`src/rtl/syrk_src_pkg.sv`:
```
// Shared definitions for the syrk input-stream stimulus source:
// LFSR constants, run-state encoding and the seed/step helpers.
package syrk_src_pkg;

    localparam logic [31:0] LFSR_POLY    = 32'hA3000000;
    localparam logic [31:0] GOLDEN_RATIO = 32'h9E3779B9;

    // Wide enough for WORDS up to 2^20 inclusive.
    localparam int unsigned REM_W = 21;

    typedef enum logic [1:0] {
        IDLE = 2'd0,
        RUN  = 2'd1,
        DONE = 2'd2
    } state_t;

    // One Galois step, right-shifting, taps folded in when bit 0 falls out.
    function automatic logic [31:0] lfsr_next(input logic [31:0] x);
        logic [31:0] shifted;
        shifted = {1'b0, x[31:1]};
        return x[0] ? (shifted ^ LFSR_POLY) : shifted;
    endfunction

    // Per-channel seed; an all-zero LFSR would lock up, so zero maps to one.
    function automatic logic [31:0] seed_of(input logic [31:0] base, input logic [31:0] idx);
        logic [31:0] s;
        s = base ^ (idx * GOLDEN_RATIO);
        return (s == 32'h00000000) ? 32'h00000001 : s;
    endfunction

endpackage

```
`src/rtl/syrk_src_chan.sv`:
```
// One ap_fifo read-side stream: LFSR data, remaining-word counter,
// optional one-cycle bubble after each accepted word.
module syrk_src_chan
    import syrk_src_pkg::*;
#(
    parameter int unsigned DATA_W  = 32,
    parameter int unsigned WORDS   = 1024,
    parameter logic [31:0] CH_SEED = 32'h00000001
) (
    input  logic              clk,
    input  logic              rst,
    input  logic              load,
    input  logic              gap_en,
    input  logic              read,
    output logic              accept,
    output logic              fin,
    output logic              empty_n,
    output logic [DATA_W-1:0] dout
);

    localparam int unsigned      CW       = (DATA_W < 32) ? DATA_W : 32;
    localparam logic [REM_W-1:0] REM_INIT = REM_W'(WORDS);
    localparam logic [REM_W-1:0] REM_ONE  = REM_W'(1'b1);
    localparam logic [REM_W-1:0] REM_ZERO = {REM_W{1'b0}};

    logic [31:0]       lfsr_r;
    logic [31:0]       lfsr_step_s;
    logic [REM_W-1:0]  rem_r;
    logic              bubble_r;
    logic              empty_n_r;
    logic [DATA_W-1:0] dout_r;

    // Narrow or zero-extend a 32-bit LFSR value to the channel word width.
    function automatic logic [DATA_W-1:0] to_word(input logic [31:0] x);
        return DATA_W'(x[CW-1:0]);
    endfunction

    assign lfsr_step_s = lfsr_next(lfsr_r);
    assign accept      = read & empty_n_r;
    // High when the remaining count will be zero after this cycle.
    assign fin         = (rem_r == REM_ZERO) || ((rem_r == REM_ONE) && accept);
    assign empty_n     = empty_n_r;
    assign dout        = dout_r;

    // Channel state: reload on run start, step/decrement on accept, clear bubbles.
    always_ff @(posedge clk or posedge rst) begin
        if (rst) begin
            lfsr_r    <= CH_SEED;
            rem_r     <= REM_ZERO;
            bubble_r  <= 1'b0;
            empty_n_r <= 1'b0;
            dout_r    <= {DATA_W{1'b0}};
        end else if (load) begin
            lfsr_r    <= CH_SEED;
            rem_r     <= REM_INIT;
            bubble_r  <= 1'b0;
            empty_n_r <= (REM_INIT != REM_ZERO);
            dout_r    <= to_word(CH_SEED);
        end else if (accept) begin
            lfsr_r    <= lfsr_step_s;
            rem_r     <= rem_r - REM_ONE;
            bubble_r  <= gap_en;
            empty_n_r <= (rem_r != REM_ONE) && !gap_en;
            dout_r    <= to_word(lfsr_step_s);
        end else begin
            lfsr_r    <= lfsr_r;
            rem_r     <= rem_r;
            bubble_r  <= 1'b0;
            // A bubble only ever hides a word that is still owed.
            empty_n_r <= bubble_r ? (rem_r != REM_ZERO) : empty_n_r;
            dout_r    <= dout_r;
        end
    end

endmodule

```
`src/rtl/syrk_in_stream_src.sv`:
```
// Pseudo-random stimulus source feeding the syrk kernel's ap_fifo inputs.
// Run control FSM, accepted-word counter and read-while-empty flag live
// here; each channel is an independent syrk_src_chan.
module syrk_in_stream_src
    import syrk_src_pkg::*;
#(
    parameter int unsigned DATA_W = 32,
    parameter int unsigned N_CH   = 8,
    parameter int unsigned WORDS  = 1024,
    parameter logic [31:0] SEED   = 32'h00000001
) (
    input  logic                     ap_clk,
    input  logic                     ap_rst,
    input  logic                     start,
    input  logic                     gap_en,
    output logic                     busy,
    output logic                     done,
    output logic                     rd_err,
    output logic [31:0]              words_sent,
    output logic [N_CH*DATA_W-1:0]   A_in_dout,
    output logic [N_CH-1:0]          A_in_empty_n,
    input  logic [N_CH-1:0]          A_in_read
);

    state_t      state_r;
    logic        busy_r;
    logic        done_r;
    logic        rd_err_r;
    logic [31:0] words_sent_r;

    logic            load_s;
    logic            all_fin_s;
    logic            bad_read_s;
    logic [N_CH-1:0] accept_s;
    logic [N_CH-1:0] fin_s;
    logic [32:0]     sum_s;
    logic [31:0]     words_next_s;

    assign load_s     = start && (state_r == IDLE);
    assign all_fin_s  = &fin_s;
    assign bad_read_s = |(A_in_read & ~A_in_empty_n);

    generate
        for (genvar i = 0; i < N_CH; i++) begin : g_chan
            syrk_src_chan #(
                .DATA_W  (DATA_W),
                .WORDS   (WORDS),
                .CH_SEED (seed_of(SEED, 32'(i)))
            ) u_chan (
                .clk     (ap_clk),
                .rst     (ap_rst),
                .load    (load_s),
                .gap_en  (gap_en),
                .read    (A_in_read[i]),
                .accept  (accept_s[i]),
                .fin     (fin_s[i]),
                .empty_n (A_in_empty_n[i]),
                .dout    (A_in_dout[i*DATA_W +: DATA_W])
            );
        end
    endgenerate

    // Add this cycle's accept count to the running total, clamping at all-ones.
    always_comb begin
        sum_s = {1'b0, words_sent_r};
        for (int i = 0; i < N_CH; i++) begin
            sum_s = sum_s + {32'h00000000, accept_s[i]};
        end
        if (sum_s[32]) begin
            words_next_s = 32'hFFFFFFFF;
        end else begin
            words_next_s = sum_s[31:0];
        end
    end

    // Run sequencing with registered busy/done; start only counts in IDLE.
    always_ff @(posedge ap_clk or posedge ap_rst) begin
        if (ap_rst) begin
            state_r <= IDLE;
            busy_r  <= 1'b0;
            done_r  <= 1'b0;
        end else begin
            case (state_r)
                IDLE: begin
                    done_r <= 1'b0;
                    if (start) begin
                        state_r <= RUN;
                        busy_r  <= 1'b1;
                    end else begin
                        state_r <= IDLE;
                        busy_r  <= 1'b0;
                    end
                end
                RUN: begin
                    if (all_fin_s) begin
                        state_r <= DONE;
                        busy_r  <= 1'b0;
                        done_r  <= 1'b1;
                    end else begin
                        state_r <= RUN;
                        busy_r  <= 1'b1;
                        done_r  <= 1'b0;
                    end
                end
                DONE: begin
                    state_r <= IDLE;
                    busy_r  <= 1'b0;
                    done_r  <= 1'b0;
                end
                default: begin
                    state_r <= IDLE;
                    busy_r  <= 1'b0;
                    done_r  <= 1'b0;
                end
            endcase
        end
    end

    // Accepted-word total, cleared when a run starts.
    always_ff @(posedge ap_clk or posedge ap_rst) begin
        if (ap_rst) begin
            words_sent_r <= 32'h00000000;
        end else if (load_s) begin
            words_sent_r <= 32'h00000000;
        end else begin
            words_sent_r <= words_next_s;
        end
    end

    // Sticky read-while-empty flag; a new run clears history but still sees this cycle.
    always_ff @(posedge ap_clk or posedge ap_rst) begin
        if (ap_rst) begin
            rd_err_r <= 1'b0;
        end else if (load_s) begin
            rd_err_r <= bad_read_s;
        end else begin
            rd_err_r <= rd_err_r | bad_read_s;
        end
    end

    assign busy       = busy_r;
    assign done       = done_r;
    assign rd_err     = rd_err_r;
    assign words_sent = words_sent_r;

endmodule

```
`config.mk`:
```
export PLATFORM = ihp-sg13g2
export DESIGN_NAME = syrk_in_stream_src
export DESIGN_NICKNAME = d
export VERILOG_FILES = /design/src/rtl/syrk_src_pkg.sv /design/src/rtl/syrk_src_chan.sv /design/src/rtl/syrk_in_stream_src.sv
export SDC_FILE = /design/constraint.sdc
export NUM_CORES = 1
export LEC_CHECK = 0
export BUFFER_PORTS_ARGS = -buffer_cell sg13g2_buf_4
export CAP_MARGIN = 25
export CORE_UTILIZATION = 35
export CTS_CLUSTER_SIZE = 4
export DETAILED_ROUTE_END_ITERATION = 7
export SETUP_SLACK_MARGIN = 0.15
export SYNTH_ARGS = -nofsm -noshare
export SYNTH_HDL_FRONTEND = slang
export SYNTH_HIERARCHICAL = 1
export SYNTH_SLANG_ARGS = --single-unit
```
`constraint.sdc`:
```
create_clock -name ap_clk -period 2.4 [get_ports ap_clk]
set_clock_uncertainty 0.15 [all_clocks]
set_input_delay 0.48 -clock ap_clk [delete_from_list [all_inputs] [get_ports ap_clk]]
set_output_delay 0.48 -clock ap_clk [all_outputs]
set_load 0.01 [all_outputs]
```
==> flow_summary.ini, run 1 <==
[global_route]
grt_pass1_wl_um = 162000
grt.total_usage_pct = 7.63
grt_pass1_vias = 22900
grt_overflow = 0
grt_max_degree = 17
antenna_found_initial = 0

[sta]
slew_headroom_pct = 84.0
finalSetupTns_ps = 0
setup_viol = 0
tightest_slew_ps = 401
fin_crit_sh_pct = 87.5
final-max-slew-violation-count = 0
hold_viol = 0
whs_ps = 145
final.min_clock_period_ps = 2100
rsz0062_at_grt = no
drv_fanout = 1
fmax_mhz = 476

[logic_synthesis]
synth_compound_area_share_pct = 11.7
synth_cell_type_count = 39
synth.area.mux_share_pct = 1.74
post-synth-top-area-cell = dfrbpq_1
post-synth-top-count-cell = dfrbpq_1
ys_warn_count = 11
synth_flop_cell = dfrbpq_1
syn_inst = 3015
syn_area_sq_um = 51300
syn_area_per_cell_sq_um = 17.0
synth_xor_area_share_pct = 2.69
synth_fp_nets = 3027
ys_seq_elements = 595
synth_simple_gate_area_share_pct = 20.2
synth_area_leaders = dfrbpq_1 (57%), a21oi_1 (6.0%), nand2_1 (5.1%), o21ai_1 (4.9%), nor2_1 (4.1%)
synth_comb_area_leader = simple AND/OR/NAND/NOR gates
synth.top_cell.area_share_pct = 56.8
synth-seq-area-share_pct = 56.8
netlist_top_cells_count = dfrbpq_1 (595), nand2_1 (361), a21oi_1 (338)

[hold_path]
worstHoldPathType = flop to flop
hold_depth = 2

[placed_design]
place_congestion = 0.534
dp_hpwl_um = 77100
placed_area_sq_um = 56400
io_buffers = 310
placed_cells = 3408

[drt]
dr.first_iter.drc_count = 1037
routed-wl-metal3_um = 46800
highest_layer = Metal4
wl_um = 104000
antenna_left = 0
wl_metal2_um = 55400
drc = 0
drt-wirelength-per-cell_um = 28.6
wl_metal4_um = 1290
firstDrtPassIters = 5
vias_per_cell = 6.13
vias = 22200

[cells_and_area]
fin_nets = 3621
diodes = 0
nFillCells = 8270
synthToLayoutAreaGrowth_pct = 28.5
fin_cells = 3619
final_cell_area_sq_um = 65900
post-route-util_pct = 45.6
drive_gt1_share_pct = 17.6

[floorplan]
rows = 100
n_tap_cell = 0
die_h_um = 418
die-width_um = 418
core_area_sq_um = 145000
io_pins = 311
dieArea_sq_um = 175000
initial_core_util_pct = 35.5

[power_and_ir_drop]
power_density_nw_per_um2 = 707
irDropWorstVdd_uv = 37200
p_leak_nw = 5480

[clocking]
clk_pin_slew_ps = 20
h-tree-depth = 5
clockBufferDepth = 4
cts_tree = done
clock_latency_ps = 420
numCtsBuffers = 198
root_buffer = buf_16
clock-sinks = 595

[critical_path]
r2r_end = words_sent[30]$_DFF_PP0_
startpoint = g_chan[7].u_chan/empty_n$_DFFE_PP0P_
crit_chain = nand2_2 > inv_4 > xnor2_1 > xnor2_1 > buf_2 > mux2_2 > nor3_1 > a21oi_2 > buf_1 > a221oi_1 > nor4_1 > a221oi_1
path_class = flop to flop
cp_slowest_stage_delay_ps = 260
critical_path_peak_fanout = 7
cp.arrival_ps = 2200
crit_path_end = words_sent[30]$_DFF_PP0_
rr_worst_depth = 12
cp-start-kind = flop
reg2reg_from = g_chan[7].u_chan/empty_n$_DFFE_PP0P_
endpoint_kind = flop
critPathRequiredTime_ps = 2500
critical_path.slowest_cell = a221oi_1
rrSetupSlack_ps = 300

[run]
cap_viol_max_count = 0

[run_status]
violations = max-fanout violations
outcome = finished with violations
-- logic make-up (layout without fill, tap and decap cells) --
family	Yosys count	after routing
AND/OR/NAND/NOR	1148	1148
AO/OA/AOI/OAI	647	647
flip-flops	595	595
buffers and inverters	481	1085
XOR/XNOR	95	95
multiplexers	49	49
-- worst max-delay path: cells and delay by family (launching register included) --
family | cells | cell delay [ps]
AOI/OAI and AO/OA | 3 | 470
and+or+nand+nor | 3 | 330
buffers and inverters | 3 | 320
xor gates and xnor gates | 2 | 240
muxes | 1 | 200
DFF | 1 | 240
-- registers in the layout, indices dropped and copies added (netlist names) --
name,cells
g_chan.u_chan/lfsr_r,256
g_chan.u_chan/rem_r,168
g_chan.u_chan/dout,120
words_sent,32
g_chan.u_chan/bubble_r,8
g_chan.u_chan/empty_n,8
done,1
rd_err,1
state_r,1
-- through the flow --
stage          worst slack, ps  power [mW]
3_5_place_dp             -5.36        29.8
2_1_floorplan              119        25.8
5_1_grt                    148        48.7
4_1_cts                    264        46.9
6_report                   301        46.6
3_3_place_gp              30.6        29.6
-- layout by cell type (no fill, tap or decap), drive strengths merged, types with 26 or more instances in the layout --
cell and instances:
a21oi 339, dfrbpq 595, nand4 30, xnor2 67, or3 55, or4 50
nand2 363, or2 39, mux2 49, nor2 287, nor2b 51, inv 171
o21ai 276, nand3 53, and2 35, buf 913, nor4 53, nand2b 26
nor3 68, xor2 28
-- worst min path at each step --
stage | endpoint | startpoint
after global routing | g_chan[6].u_chan/lfsr_r[5]$_DFFE_PP0P_ | g_chan[6].u_chan/lfsr_r[6]$_DFFE_PP1P_
after detailed placement | g_chan[6].u_chan/lfsr_r[11]$_DFFE_PP1P_ | g_chan[6].u_chan/lfsr_r[11]$_DFFE_PP1P_
after CTS | g_chan[2].u_chan/bubble_r$_DFF_PP0_ | gap_en
final | g_chan[6].u_chan/lfsr_r[11]$_DFFE_PP1P_ | g_chan[6].u_chan/lfsr_r[11]$_DFFE_PP1P_
after floorplan | g_chan[1].u_chan/lfsr_r[12]$_DFFE_PP1P_ | g_chan[1].u_chan/lfsr_r[12]$_DFFE_PP1P_
after global placement | g_chan[2].u_chan/lfsr_r[27]$_DFFE_PP1P_ | g_chan[2].u_chan/lfsr_r[27]$_DFFE_PP1P_
-- layer usage --
| metal | GRT usage (%) | vias to the layer above |
|---|---|---|
| Metal1 | - | 11700 |
| Metal2 | 18.5 | 10200 |
| Metal3 | 12.6 | 265 |
| Metal4 | 0.0498 | 0 |
| Metal5 | 0 | - |
-- power by group --
group	internal (mW)	switching (mW)	total, mW
logic	4.43	4.50	8.92
registers	18.7	1.98	20.7
clock network	12.6	4.36	17.0
-- cell type report --
type	count	area, sq um	area share, %
flip-flops and latches	595	29100	44.2
multi-input cells	1939	18700	28.3
clock buffers	209	9480	14.4
repair buffers	705	7690	11.7
inverters	170	953	1.44
clock inverters	1	5.44	0.00826
-- what timing repair did --
item	4_1_cts	5_1_grt
hold endpoints to repair	0	1
gates resized for setup	0	5
setup buffers	0	0
setup endpoints to repair	0	13
hold buffers	0	1
(Power assumes the default switching activity.)
==> inputs of run 2 (changes only) <==
--- a/config.mk
+++ b/config.mk
@@ -7,9 +7,10 @@
 export LEC_CHECK = 0
 export BUFFER_PORTS_ARGS = -buffer_cell sg13g2_buf_4
 export CAP_MARGIN = 25
-export CORE_UTILIZATION = 35
+export CORE_UTILIZATION = 53
 export CTS_CLUSTER_SIZE = 4
 export DETAILED_ROUTE_END_ITERATION = 7
+export PLACE_DENSITY = 0.78
 export SETUP_SLACK_MARGIN = 0.15
 export SYNTH_ARGS = -nofsm -noshare
 export SYNTH_HDL_FRONTEND = slang
==> flow_summary.ini, run 2 (synthesis gave the netlist of run 1 again) <==
[run_status]
outcome = finished with violations
violations = max-fanout violations

[clocking]
clk_pin_slew_ps = 20
root_buffer = buf_16
clock_latency_ps = 400
clockBufferDepth = 4
cts_tree = done
clock-sinks = 595
holdBufCountCts = 0
numCtsBuffers = 198
h-tree-depth = 5

[floorplan]
n_tap_cell = 0
die-width_um = 346
die_h_um = 346
dieArea_sq_um = 120000
io_pins = 311
core_area_sq_um = 95100
rows = 81
initial_core_util_pct = 54.0

[sta]
slew_headroom_pct = 83.6
final.min_clock_period_ps = 2140
layout_setup_ws_ps = 262
hold_viol = 0
fin_crit_sh_pct = 89.1
drv_fanout = 1
fmax_mhz = 468
tightest_slew_ps = 411
setup_viol = 0
final-max-slew-violation-count = 0
rsz0062_at_grt = yes

[hold_path]
worstHoldPathType = flop to flop
hold_depth = 2

[critical_path]
endpoint_kind = flop
critical_path.slowest_cell = dfrbpq_2
critical_path_depth = 13
cp_slowest_stage_delay_ps = 220
cp.arrival_ps = 2230
path_class = flop to flop
crit_chain = nand2_2 > inv_4 > buf_1 > or2_1 > a221oi_1 > nor3_2 > a22oi_1 > a21oi_1 > a21o_1 > buf_2 > buf_8 > nand3_1 > a221oi_1
critical_path_peak_fanout = 8
cpMostUsedCell = a221oi_1
cp-start-kind = flop
crit_buf_inv = 4
critPathTopFamily = compound AO/OA/AOI/OAI gates
critPathRequiredTime_ps = 2490
rr_worst_depth = 13

[cells_and_area]
final_common_cell = dfrbpq_1
seq_area_sq_um = 29200
largest_reg_flops = 256
synthToLayoutAreaGrowth_pct = 28.5
post-route-util_pct = 69.3
fin_cells = 3625
diodes = 0
regMostFlops = g_chan.u_chan/lfsr_r
drive_gt1_share_pct = 17.9
fin_nets = 3627
layout_common_cells = dfrbpq_1 (592), nand2_1 (357), buf_1 (346)
final_cell_area_sq_um = 65900
multi_input_area_sq_um = 18700
nFillCells = 4020

[drt]
wl_um = 104000
firstDrtPassIters = 4
wl_metal2_um = 57200
routed-wl-metal3_um = 42700
wl_metal4_um = 4030
drc = 0
vias_per_cell = 6.52
drt-wirelength-per-cell_um = 28.7
dr.first_iter.drc_count = 1544
vias = 23600
antenna_left = 0

[global_route]
antenna_found_initial = 0
grt.total_usage_pct = 11.1
grt_overflow = 0
grt_max_degree = 17
grt_pass1_vias = 23600
grt_pass1_wl_um = 164000

[power_and_ir_drop]
power.total_mw = 46.8
irDropWorstVdd_uv = 15000
p_leak_nw = 2460
power_density_nw_per_um2 = 710

[placed_design]
placed_area_sq_um = 56300
placed_cells = 3403
dp_hpwl_um = 75300
place_congestion = 0.564
place_ws_ps = -109
io_buffers = 310

[run]
cap_viol_max_count = 0
[run 2: cell count changes in the layout (fill, tap and decap cells not counted), sizes merged]
cell | previous run | this run
dlygate4sd3 | 1 | 0
buf | 913 | 920
[run 2: per-stage QoR]
step,setup TNS [ps],hold slack [ps]
2_1_floorplan,0,128
3_3_place_gp,-16.0,136
3_5_place_dp,-1140,139
4_1_cts,0,97.7
5_1_grt,0,86.3
6_report,0,146
[run 2: final timing paths]
| path | end | startpoint | slack (ps) |
|---|---|---|---|
| max | words_sent[30]$_DFF_PP0_ | g_chan[4].u_chan/empty_n$_DFFE_PP0P_ | 260 |
| min | g_chan[6].u_chan/lfsr_r[18]$_DFFE_PP1P_ | g_chan[6].u_chan/lfsr_r[18]$_DFFE_PP1P_ | 150 |
| max reg2reg | words_sent[30]$_DFF_PP0_ | g_chan[4].u_chan/empty_n$_DFFE_PP0P_ | 260 |
| min reg2reg | g_chan[6].u_chan/lfsr_r[18]$_DFFE_PP1P_ | g_chan[6].u_chan/lfsr_r[18]$_DFFE_PP1P_ | 150 |
| max in group asynchronous | g_chan[5].u_chan/lfsr_r[8]$_DFFE_PP0P_ | ap_rst | 1010 |
| min in group asynchronous | g_chan[1].u_chan/lfsr_r[23]$_DFFE_PP0P_ | ap_rst | 290 |
[run 2: per-layer routing]
| metal | GRT usage (%) | vias to the layer above | share of wire (%) |
|---|---|---|---|
| Metal1 | - | 11800 | - |
| Metal2 | 29.3 | 11200 | 55 |
| Metal3 | 16.1 | 674 | 41 |
| Metal4 | 0.427 | 4 | 3.9 |
| Metal5 | 0 | - | 0.0029 |
[run 2: power breakdown]
part	internal (mW)	switching (mW)	total (mW)
sequential	18.7	2.07	20.8
clock	12.6	4.28	16.9
combinational	4.46	4.65	9.12
[run 2: worst reg2reg max path: cells and delay by family (launching register included)]
family | cells | stage delay, ps
AND/OR/NAND/NOR | 4 | 500
AO/OA/AOI/OAI | 5 | 720
buffers and inverters | 4 | 400
flip-flops | 1 | 220
[run 2: final cells by class]
class / instances / share of cell area (%)
clock buffer: 209 / 14.4
clock inverter: 1 / 0.00826
inverter: 170 / 1.44
multi-input combinational: 1939 / 28.4
sequential: 595 / 44.2
timing repair buffer: 711 / 11.6
[run 2: what timing repair did]
item | CTS | global route
endpoints found under the setup margin | 0 | 34
setup buffers | 0 | 12
gates resized for setup | 0 | 16
==> inputs of run 3 (changes only) <==
--- a/config.mk
+++ b/config.mk
@@ -5,12 +5,14 @@
 export SDC_FILE = /design/constraint.sdc
 export NUM_CORES = 1
 export LEC_CHECK = 0
+export ABC_AREA = 1
 export BUFFER_PORTS_ARGS = -buffer_cell sg13g2_buf_4
 export CAP_MARGIN = 25
 export CORE_UTILIZATION = 53
 export CTS_CLUSTER_SIZE = 4
 export DETAILED_ROUTE_END_ITERATION = 7
-export PLACE_DENSITY = 0.78
+export PLACE_DENSITY = 0.79
+export REMOVE_ABC_BUFFERS = 1
 export SETUP_SLACK_MARGIN = 0.15
 export SYNTH_ARGS = -nofsm -noshare
 export SYNTH_HDL_FRONTEND = slang
==> flow_summary.ini, run 3 <==
[cells_and_area]
seq_area_sq_um = 29200
largest_reg_flops = 256
final_cell_area_sq_um = 64500
regMostFlops = g_chan.u_chan/lfsr_r
final_common_cell = dfrbpq_1
fin_nets = 3660
layout_common_cells = dfrbpq_1 (594), inv_1 (410), nand2_1 (344)
nFillCells = 3699
synthToLayoutAreaGrowth_pct = 31.4
diodes = 0
multi_input_area_sq_um = 16000
fin_cells = 3658
drive_gt1_share_pct = 20.6

[sta]
drv_fanout = 1
setup_viol = 32
rsz0062_at_grt = yes
final-max-slew-violation-count = 0
whs_ps = 108
finalSetupTns_ps = -19830
tightest_slew_ps = 370
final.min_clock_period_ps = 3080
layout_setup_ws_ps = -681
fin_crit_sh_pct = 128
hold_viol = 0
fmax_mhz = 325
slew_headroom_pct = 85.2

[critical_path]
endpoint_kind = flop
cp_slowest_stage_delay_ps = 180
cpMostUsedCell = buf_1
crit_buf_inv = 16
critical_path_peak_fanout = 3
cp-start-kind = flop
cp.arrival_ps = 3200
reg2reg_from = g_chan[0].u_chan/empty_n$_DFFE_PP0P_
critPathRequiredTime_ps = 2520
path_class = flop to flop
rrSetupSlack_ps = -680
critical_path.slowest_cell = dfrbpq_2
critPathTopFamily = simple AND/OR/NAND/NOR gates
rr_worst_depth = 36
r2r_end = words_sent[7]$_DFF_PP0_

[hold_path]
hp-start = gap_en
hold_depth = 2
min_to = g_chan[7].u_chan/bubble_r$_DFF_PP0_
worstHoldPathType = input port to flop

[floorplan]
core_area_sq_um = 91900
die_h_um = 339
rows = 80
die-width_um = 339
io_pins = 311
dieArea_sq_um = 115000
n_tap_cell = 0
initial_core_util_pct = 53.4

[power_and_ir_drop]
p_leak_nw = 2380
irDropWorstVdd_uv = 33700
power_density_nw_per_um2 = 731
power.total_mw = 47.1

[logic_synthesis]
synth_area_leaders = dfrbpq_1 (59%), a21oi_1 (6.0%), o21ai_1 (5.4%), nand2_1 (5.2%), inv_1 (4.6%)
post-synth-top-area-cell = dfrbpq_1
syn_inst = 3004
synth-seq-area-share_pct = 59.4
syn_area_sq_um = 49100
synth_cell_type_count = 33
netlist_top_cells_count = dfrbpq_1 (595), inv_1 (411), nand2_1 (354)
post-synth-top-count-cell = dfrbpq_1
syn_area_per_cell_sq_um = 16.3
synth.top_cell.area_share_pct = 59.4
ys_seq_elements = 595
synth_flop_cell = dfrbpq_1
ys_warn_count = 11

[clocking]
cts_tree = done
numCtsBuffers = 198
clock-sinks = 595
clockBufferDepth = 4
holdBufCountCts = 0
h-tree-depth = 5
root_buffer = buf_16
clock_latency_ps = 400
clk_pin_slew_ps = 20

[run_status]
outcome = finished with violations
violations = max-fanout violations, negative setup slack

[placed_design]
place_congestion = 0.539
placed_area_sq_um = 54400
dp_hpwl_um = 74400
placed_cells = 3408
io_buffers = 310

[drt]
antenna_left = 0
firstDrtPassIters = 5
drc = 0
drt-wirelength-per-cell_um = 28.8
dr.first_iter.drc_count = 1537
wl_um = 105000
vias_per_cell = 6.32
wl_metal4_um = 5190
vias = 23100
wl_metal2_um = 57400
routed-wl-metal3_um = 42800

[global_route]
antenna_found_initial = 0
grt_pass1_vias = 23100
grt.total_usage_pct = 11.8
grt_pass1_wl_um = 165000
grt_max_degree = 17
grt_overflow = 0

[run]
cap_viol_max_count = 0
==> run 3: cell types whose count changed after synthesis, moves of 28 or more <==
cell and change:
nor2_1 -93, or3_1 -46, a21o_1 +51, nand2_2 +29, buf_1 -57, xnor2_1 -35
inv_1 +243, nor2b_1 +51, and2_1 -28, nand3_1 +40, or2_1 -35, or4_1 -47
nor2_2 +46, mux2_1 -43
==> run 3: area by class of cell <==
cell class	count	share of cell area, %
clock inverters	1	0.00844
flip-flops and latches	595	45.2
repair buffers	675	11.5
clock buffers	209	14.7
inverters	435	3.79
multi-input cells	1743	24.7
==> run 3: logic make-up after synthesis <==
logic type | count (synthesis) | share of synthesized area (%)
AND/OR/NAND/NOR | 999 | 17.3
buffers and inverters | 666 | 8.48
AO/OA/AOI/OAI | 692 | 13.3
multiplexers | 3 | 0.111
XOR/XNOR | 49 | 1.45
flip-flops | 595 | 59.4
==> run 3: report_power, final <==
part           switching [mW]  internal (mW)
combinational            5.10           4.37
clock                    4.32           12.6
sequential               1.86           18.9
total                    11.3           35.8
==> run 3: worst max-delay path by stage <==
stage / from / endpoint / slack [ps] / depth (start not counted)
6_report: g_chan[0].u_chan/empty_n$_DFFE_PP0P_ / words_sent[7]$_DFF_PP0_ / -680 / 36
5_1_grt: g_chan[0].u_chan/empty_n$_DFFE_PP0P_ / words_sent[15]$_DFF_PP0_ / -1030 / 36
4_1_cts: g_chan[0].u_chan/empty_n$_DFFE_PP0P_ / words_sent[15]$_DFF_PP0_ / -520 / 37
3_5_place_dp: A_in_read[0] / words_sent[22]$_DFF_PP0_ / -980 / 34
3_3_place_gp: A_in_read[0] / words_sent[19]$_DFF_PP0_ / -870 / 32
2_1_floorplan: start / g_chan[6].u_chan/rem_r[13]$_DFFE_PP0P_ / -2600 / 9
==> run 3: worst register-to-register path: cells and delay by family (launching register included) <==
kind	cells	stage delay [ps]
DFF	1	180
AOI/OAI and AO/OA	3	240
buffers and inverters	16	1090
and+or+nand+nor	17	1310
==> run 3: metal layers <==
layer	share of wire (%)	track usage, %	vias to the layer above
Metal1	-	-	11400
Metal2	54	31.1	10900
Metal3	41	17.0	778
Metal4	4.9	0.516	8
Metal5	0.035	0	-
==> run 3: stage by stage <==
step	worst slack, ps	utilization, %
finish	-681	70.2
global route	-1030	70.2
CTS	-522	69.9
detailed placement	-977	59.2
global placement	-872	59.2
floorplan	-2600	-
==> run 3: repair_timing <==
item / 4_1_cts / 5_1_grt
setup endpoints to repair: 32 / 32
resized for setup: 15 / 37
setup buffers: 29 / 11
pin swaps: 17 / 24
